<file path="src/rtl/instruction_ram_loader.sv">
// Loads a byte-stream program image into instruction RAM one 32-bit word per write, holding the CPU meanwhile.
// mem_write one cycle after a word's 4th byte; byte_ready low outside header/data phases, so the source holds bytes.
module instruction_ram_loader #(
  parameter int ADDR_WIDTH = 10,
  parameter int DEPTH      = 64
) (
  input  logic                  clock,
  input  logic                  reset,
  input  logic                  start,
  input  logic [7:0]            byte_in,
  input  logic                  byte_valid,
  output logic                  byte_ready,
  output logic                  mem_write,
  output logic [ADDR_WIDTH-1:0] mem_address,
  output logic [31:0]           mem_data,
  output logic                  cpu_hold,
  output logic                  load_done,
  output logic                  load_error,
  output logic [ADDR_WIDTH:0]   words_loaded
);

  typedef enum logic [2:0] {
    IDLE, HDR_HI, HDR_LO, DATA, WRITE, DONE, ERROR
  } state_t;

  state_t              state;
  logic [15:0]         count;
  logic [23:0]         assembly;
  logic [1:0]          byte_idx;
  logic                xfer;
  logic [15:0]         header;
  logic [ADDR_WIDTH:0] next_word;

  assign xfer      = byte_valid & byte_ready;
  assign header    = {count[15:8], byte_in};
  assign next_word = words_loaded + {{ADDR_WIDTH{1'b0}}, 1'b1};

  // words_loaded doubles as the write index: it always equals the next RAM address.
  always_ff @(posedge clock) begin
    if (reset) begin
      state        <= IDLE;
      count        <= '0;
      assembly     <= '0;
      byte_idx     <= '0;
      byte_ready   <= 1'b0;
      mem_write    <= 1'b0;
      mem_address  <= '0;
      mem_data     <= '0;
      cpu_hold     <= 1'b0;
      load_done    <= 1'b0;
      load_error   <= 1'b0;
      words_loaded <= '0;
    end else begin
      case (state)
        IDLE, DONE, ERROR: begin
          if (start) begin
            state        <= HDR_HI;
            byte_ready   <= 1'b1;
            cpu_hold     <= 1'b1;
            load_done    <= 1'b0;
            load_error   <= 1'b0;
            words_loaded <= '0;
          end
        end
        HDR_HI: begin
          if (xfer) begin
            count <= {byte_in, 8'h00};
            state <= HDR_LO;
          end
        end
        HDR_LO: begin
          if (xfer) begin
            count    <= header;
            byte_idx <= '0;
            if (header == 16'd0) begin
              state      <= DONE;
              byte_ready <= 1'b0;
              load_done  <= 1'b1;
              cpu_hold   <= 1'b0;
            end else if (header > 16'(DEPTH)) begin
              state      <= ERROR;
              byte_ready <= 1'b0;
              load_error <= 1'b1;
            end else begin
              state <= DATA;
            end
          end
        end
        DATA: begin
          if (xfer) begin
            assembly <= {assembly[15:0], byte_in};
            byte_idx <= byte_idx + 2'd1;
            if (byte_idx == 2'd3) begin
              state       <= WRITE;
              byte_ready  <= 1'b0;
              mem_write   <= 1'b1;
              mem_address <= words_loaded[ADDR_WIDTH-1:0];
              mem_data    <= {assembly, byte_in};
            end
          end
        end
        WRITE: begin
          mem_write    <= 1'b0;
          words_loaded <= next_word;
          if (16'(next_word) == count) begin
            state     <= DONE;
            load_done <= 1'b1;
            cpu_hold  <= 1'b0;
          end else begin
            state      <= DATA;
            byte_ready <= 1'b1;
          end
        end
        default: state <= IDLE;
      endcase
    end
  end

endmodule
</file>
<file path="config.mk">
export PLATFORM = ihp-sg13g2
export DESIGN_NAME = instruction_ram_loader
export DESIGN_NICKNAME = d
export VERILOG_FILES = /design/src/rtl/instruction_ram_loader.sv
export SDC_FILE = /design/constraint.sdc
export NUM_CORES = 1
export LEC_CHECK = 0
export ABC_AREA = 1
export BUFFER_PORTS_ARGS = -buffer_cell sg13g2_buf_4
export CAP_MARGIN = 20
export CORE_MARGIN = 20
export CORE_UTILIZATION = 55
export DETAILED_ROUTE_END_ITERATION = 8
export HOLD_SLACK_MARGIN = 0.1
export PLACE_DENSITY = 0.9
export SLEW_MARGIN = 20
export SYNTH_ARGS = -nofsm -noshare
export SYNTH_HDL_FRONTEND = slang
export SYNTH_SLANG_ARGS = --single-unit
</file>
<file path="constraint.sdc">
create_clock -name clock -period 1.9 [get_ports clock]
set_input_delay 0.57 -clock clock [delete_from_list [all_inputs] [get_ports clock]]
set_output_delay 0.57 -clock clock [all_outputs]
set_load 0.02 [all_outputs]
</file>
# Yosys cells after proc, flatten, opt, wreduce, memory -nomap -nowiden
# Cells that the tools add are included.
# word_totals
ff_bits	103
latch_bits	0
mem_bits_rw	0
mem_bits_ro	0
word_cells	99
mem_count	0
# classes
addsub	2
n_mul	0
div_mod_pow	0
magnitude_cmp	1
eq_ne	19
shift	0
mux	41
bitwise_logic	2
n_reduce_logical	21
# op_table
op	count
$pmux W16 S2	1
$mux W3	8
$pmux W11 S2	1
$ne A2 B2 Y1 const B	10
$mux W1	19
$eq A11 B16 Y1	1
$gt A16 B7 Y1 const B	1
$logic_not A16 Y1	1
$mux W16	1
$pmux W3 S5	1
$reduce_and A3 Y1	5
$reduce_and A5 Y1	3
$add A11 B1 Y11 const B	1
$mux W11	1
$reduce_bool A2 Y1	5
$eq A3 B3 Y1 const B	3
$mux W8	1
$reduce_and A7 Y1	1
$eq A3 B2 Y1 const B	2
$pmux W1 S3	2
$mux W2	2
$pmux W1 S2	2
$pmux W1 S4	1
$pmux W2 S2	1
other kinds (11)	12

# Longest topological paths before layout
# Gate-level depths: netlist (run 1).
# logic_depth
depth_word	5
ltp_mapped	17

# Worst setup path before layout (run 1)
# No wires, ideal clock.
# synth_timing
path_type	input-to-reg
start	in byte_valid
end	reg mem_data[17]
setup_time_ps	123
t_arrival_ps	1468
t_required_ps	1777
slack_ps	309
cell_stages	12
n_path_buf	3
path_cell_list	nand2_1 > nor2_1 > inv_1 > nor2_1 > buf_2 > inv_2 > nor2_1 > buf_2 > inv_2 > buf_4 > o21ai_1 > a21oi_1
# synth_via
elab_chain_cells	2
# synth_lines
element	line	rtl
start, declared	11	input logic byte_valid,
$and A1 B1 Y1	34	assign xfer = byte_valid & byte_ready;
$reduce_and A3 Y1 (no source line)	n/a	
end signal, assigned	98	mem_data <= {assembly, byte_in};
end, declared	15	output logic [31:0] mem_data,
# No other way between the ends.
# A chain may end at the register's enable or synchronous reset.

# Final worst setup path (run 1)
# layout_timing
start	reg words_loaded[0]
end	reg byte_ready
# layout_via
elab_chain_cells	4
# layout_lines
element	line	rtl
start, declared	19	output logic [ADDR_WIDTH:0] words_loaded
start signal, assigned	104	words_loaded <= next_word;
$add A11 B1 Y11	36	assign next_word = words_loaded + {{ADDR_WIDTH{1'b0}}, 1'b1};
$eq A11 B16 Y1	105	if (16'(next_word) == count) begin
$ne A2 B2 Y1 (no source line)	n/a	
$reduce_and A7 Y1 (no source line)	n/a	
end signal, assigned	45	byte_ready <= 1'b0;
end signal, assigned	58	byte_ready <= 1'b1;
end signal, assigned	111	byte_ready <= 1'b1;
end, declared	12	output logic byte_ready,
# No other way between the ends.

==> flow_summary.toml, run 1 <==
[synth]
synth_flop_cell = "dfrbpq_1"
synth-seq-area-share_pct = 57.2
syn_area_mm2 = 0.00883
synth_area_leaders = "dfrbpq_1, a21oi_1, o21ai_1"
synth_seq_cells = 103
postSynthCellCount = 551
synth_cell_types = 28
syn_area_per_cell_um2 = 16.0
yosys.area.top_type = "dfrbpq_1"
yosysWarnings = 1
synth_top_area_share_pct = 57.2

[hold_path]
hold-path-cell-count = 2
hp-start = "mem_data[15]"
hold_class = "reg2reg"
hold_path_end = "mem_data[15]"

[clocking]
cts-buffers-inserted = 17
cts_tree = "built"
htree_levels = 4
cts.sinks = 103
clockBufferDepth = 2
cts_hold_buf = 0
clkSlewWorstSetupHoldPaths_ps = 40
clkLatencyLatePin_ps = 340
cts_root_buffer = "buf_4"

[sta]
fin_worst_skew_ps = 6.51
finalHoldViolCount = 0
drv_fanout = 1
period_minus_slack_ps = 1820
finalMaxSlewViolations = 0
tightestPinTransition_ps = 280
max_freq_mhz = 549
max_slew_margin_pct = 88.8
fin_crit_sh_pct = 95.9
setup_viol = 0
fin_hold_ws_ps = 290

[power]
leakagePower_nw = 329
power_density_mw_per_mm2 = 454
peakVddDrop_uv = 6620

[place]
hpwlAfterDp_mm = 13.8
post-place-cells = 744
place.gp.congestion = 0.551
io_buffer_count = 69

[cells_and_area]
area_delta_synth_final_pct = 26.2
diodes = 0
layout-drive-gt1-share_pct = 13.0
fillers = 668
stdcell_count = 772
nets = 777

[outcome]
status = "finished with violations"
violations = "fanout limit"

[route]
wire_per_inst_um = 22.8
viasPerCell = 5.59
drc = 0
via_count = 4319
first_pass_iters = 4
first_iter_violations = 263
ant_nets = 0
drt_wl_total_mm = 17.6

[critical_path]
cp-start-kind = "flop"
crit_fanout = 7
worstSetupPathType = "reg2reg"
r2r_end = "byte_ready"
r2r_start = "words_loaded[0]"
cp-end-kind = "flop"
cp.arrival_ps = 2040
required_ps = 2120
reg2reg_depth = 17
r2r_slack_ps = 80

[floorplanning]
die_w_um = 167
die_area_mm2 = 0.0278
taps = 0
num_rows = 32
core-area_mm2 = 0.0153
fp.dieH_um = 167
ios = 70
start_util_pct = 57.8

[job]
drv_cap = 0

[global_route]
grt_usage_pct = 8.66
grt_antenna_before_repair = 0
grt_pass1_wl_mm = 27.9
grt_max_degree = 17
grt_pass1_vias = 4224
grt_overflow = 0
==> worst max path at each step <==
stage	from	end	slack, ps	cells after the start
6_report	words_loaded[0]	byte_ready	80	17
5_1_grt	words_loaded[0]	byte_ready	-90	17
4_1_cts	words_loaded[2]	byte_ready	90	13
3_5_place_dp	byte_valid	mem_address[0]	-30	12
3_3_place_gp	byte_valid	mem_data[25]	110	11
2_1_floorplan	byte_valid	mem_data[17]	310	12
==> power breakdown <==
part	switching [mW]	internal (mW)	total [mW]
registers	0.0527	3.07	3.12
logic	0.509	0.255	0.764
clock network	0.526	0.650	1.18
total	1.09	3.97	5.06
==> metal layers <==
layer   vias to the layer above  global-route usage (%)  wire [um]
Metal1                     2238                       -          -
Metal2                     1927                    23.6       9600
Metal3                      152                    12.3       7210
Metal4                        2                       0        784
Metal5                        -                       0         14
==> stage by stage <==
step / total power [mW] / util, % / worst slack, ps / TNS, ps / area, um2
4_1_cts: 5.06 / 72.8 / 92.2 / 0 / 11100
5_1_grt: 5.23 / 73.0 / -86.0 / -214 / 11100
2_1_floorplan: 3.68 / - / 309 / 0 / 9570
3_3_place_gp: 3.84 / 69.9 / 111 / 0 / 10700
3_5_place_dp: 3.89 / 69.9 / -27.6 / -63.8 / 10700
6_report: 5.06 / 73.0 / 78.6 / 0 / 11100
==> sequential cells by signal (all words and copies together), names as in the netlist <==
signal        count
count            16
byte_idx          2
byte_ready        1
state             3
mem_data         32
load_error        1
assembly         24
mem_write         1
load_done         1
mem_address      10
cpu_hold          1
words_loaded     11
==> timing repair <==
action	CTS	global route
resized for setup	0	0
endpoints found under the setup margin	0	4
setup buffers	0	2
==> cell type report <==
cell class	count	area, um2	share of cell area [%]
multi-input combinational	338	3040	27.3
timing repair buffer	127	1450	13.0
clock buffer	17	392	3.52
tie	103	748	6.71
inverter	75	414	3.71
clock inverter	9	49.0	0.440
sequential	103	5050	45.3
==> placed cells by master, fill, tap and decap left out, drive strengths merged, types with 4 or more instances in the layout <==
cell    instances
buf           144
nand3          33
nand2          61
inv            84
tiehi         103
o21ai          70
nand4           4
nor3           11
nor2           28
xnor2          12
nand2b          5
dfrbpq        103
a21oi         104
==> logic make-up after synthesis <==
logic type      Yosys count  share of synthesized area, %
other cells               1                        0.0822
buf+inv                 109                          8.28
flops                   103                          57.2
compound gates          176                          18.2
simple gates            147                          13.8
xor+xnor                 15                          2.47
==> cell usage after synthesis, types with 2 or more instances <==
cell / instances
o21ai_1: 70
nand2_2: 3
nand4_1: 4
nand2_1: 58
buf_8: 2
xor2_1: 3
nor3_2: 2
nand2b_1: 4
nor2_1: 28
nor3_1: 9
inv_1: 72
inv_2: 3
nand3_1: 33
a21oi_1: 103
buf_4: 3
xnor2_1: 12
buf_2: 9
dfrbpq_1: 103
nor4_1: 2
buf_1: 20
==> critical path, cell delays in order, from the launching register on <==
cell	delay, ps
dfrbpq_1	200
buf_1	170
nand3_1	140
buf_1	110
nand2_1	50
xnor2_1	80
nor2_1	90
nand2_1	80
nor2_1	80
nand2_1	70
nor2_1	60
nand2_1	60
nor2_1	70
nand3_1	110
nand2b_2	160
nand2_1	60
nand2_2	60
a21oi_2	60
Power figures use the tool's default switching activity.
==> run 2: changes to the inputs <==
==> constraint.sdc (replaced) <==
create_clock -name clock -period 2.12 [get_ports clock]
set_input_delay 0.636 -clock clock [delete_from_list [all_inputs] [get_ports clock]]
set_output_delay 0.636 -clock clock [all_outputs]
set_load 0.02 [all_outputs]
==> run 2 against run 1 <==
  * The flow still finishes with violations (fanout limit)
  * Combinational power decreased by 12%
  * Setup slack improved by 230 ps
  * Sequential power decreased by 10%
  * Fmax increased by 0.29%
  * Via count about the same
  * Flip-flop and latch count unchanged
  * Critical endpoint unchanged
  * Largest cell class unchanged
  * Highest routed layer is now Metal4
==> flow_summary.toml, run 2 (synthesis results as in run 1) <==
[clocking]
cts.sinks = 103
cts_root_buffer = "buf_4"
cts_hold_buf = 0
htree_levels = 4
clkSlewWorstSetupHoldPaths_ps = 40
ctsResizeCount = 0
cts-buffers-inserted = 17
clkLatencyLatePin_ps = 340
clockBufferDepth = 2
cts_setup_buffers = 0
cts_tree = "built"

[sta]
final.setup.tns_ps = 0
fin_crit_sh_pct = 85.7
finalHoldViolCount = 0
period_minus_slack_ps = 1820
max_freq_mhz = 551
fin_worst_skew_ps = 4.14
tightestPinTransition_ps = 360
drv_fanout = 1
max_slew_margin_pct = 85.7
rsz0062_at_grt = "false"
finalMaxSlewViolations = 0
setup_viol = 0

[place]
hpwlAfterDp_mm = 13.7
io_buffer_count = 69
place.gp.congestion = 0.546
placed_area_mm2 = 0.0106

[global_route]
metal3_usage_pct = 12.4
grt_max_degree = 17
gr-max-usage-layer = "Metal2"
grt_antenna_before_repair = 0
grt_overflow = 0
grt_pass1_wl_mm = 27.7
grt_usage_pct = 8.50
grt_pass1_vias = 4216
use_metal2_pct = 22.8
grtUsagemetal4_pct = 0

[critical_path]
required_ps = 2330
cp.arrival_ps = 2030
cp-start-kind = "flop"
crit_fanout = 8
cp-end-kind = "flop"
worstSetupPathType = "reg2reg"

[route]
wl_metal2_mm = 9.29
ant_nets = 0
wl_metal3_mm = 7.04
drt_wl_total_mm = 17.2
wire_per_inst_um = 22.4
viasPerCell = 5.63
via_count = 4321
metal4_length_um = 856
first_pass_iters = 4
drc = 0
first_iter_violations = 308

[floorplanning]
taps = 0
core-area_mm2 = 0.0153
ios = 70
num_rows = 32
die_w_um = 167
die_area_mm2 = 0.0278
fp.dieH_um = 167
start_util_pct = 57.8

[hold_path]
hold_class = "reg2reg"

[power]
peakVddDrop_uv = 6110
power_density_mw_per_mm2 = 407
p_int_mw = 3.56
leakagePower_nw = 331
swShare_pct = 21.3
power_frac_comb_pct = 14.8
p_seq_share_pct = 61.9
p_clk_share_pct = 23.3
switching_power_uw = 965

[cells_and_area]
final_cell_mix = "a21oi_1, dfrbpq_1, tiehi"
layout-drive-gt1-share_pct = 13.4
diodes = 0
area_delta_synth_final_pct = 25.9
multiInputGateArea_mm2 = 0.00304
top_register = "mem_data"
largestRegisters = "mem_data (32), assembly (24), count (16)"
fillers = 654
largest_reg_flops = 32
fin_area_mm2 = 0.0111
regArea_mm2 = 0.00505
nets = 773

[outcome]
status = "finished with violations"
violations = "fanout limit"

[job]
drv_cap = 0
run 2: cell types whose count changed in the layout (fill, tap and decap cells not counted), sizes merged:
cell	before	now
buf	144	140
run 2: per-layer routing:
metal	part of all wire [%]	up-vias
Metal2	54	1944
Metal4	5.0	0
Metal3	41	139
Metal5	0	-
Metal1	-	2238
run 2: final timing paths:
path                         from           end  slack, ps  cells past startpoint
setup / recovery  words_loaded[0]    byte_ready        300                     14
hold / removal       mem_data[23]  mem_data[23]        290                      2
setup reg to reg  words_loaded[0]    byte_ready        300                     14
hold reg to reg      mem_data[23]  mem_data[23]        290                      2
run 2: area by class of cell:
cell class                      count  share of cell area, %
Clock inverter                      9                  0.441
Sequential cell                   103                   45.4
Timing Repair Buffer              123                   12.8
Tie cell                          103                   6.73
Multi-Input combinational cell    338                   27.4
Clock buffer                       17                   3.53
Inverter                           75                   3.72
run 2: power by group through the flow:
stage | logic, mW | registers, mW | clock network [mW]
detailed placement | 0.661 | 2.83 | 0
finish | 0.671 | 2.80 | 1.05
floorplan | 0.474 | 2.83 | 0
global route | 0.751 | 2.81 | 1.13
CTS | 0.664 | 2.80 | 1.07
global placement | 0.631 | 2.82 | 0
run 2: metrics by stage:
stage	power (mW)	cells	worst slack [ps]	hold slack [ps]	util, %
2_1_floorplan	3.30	653	463	268	-
3_5_place_dp	3.49	738	143	281	69.7
4_1_cts	4.53	764	130	292	72.6
3_3_place_gp	3.46	738	287	277	69.7
5_1_grt	4.69	768	157	316	72.8
6_report	4.52	768	304	292	72.8
run 2: critical path: stages, from the launching register on:
cell	delay, ps
dfrbpq_1	300
nand2_2	100
nor3_2	120
nand4_1	120
buf_2	120
buf_1	70
nor2_1	90
xnor2_1	110
xnor2_1	110
nor2_1	80
nand3_1	140
nand2b_2	170
nand2_1	60
nand2_2	50
a21oi_2	60
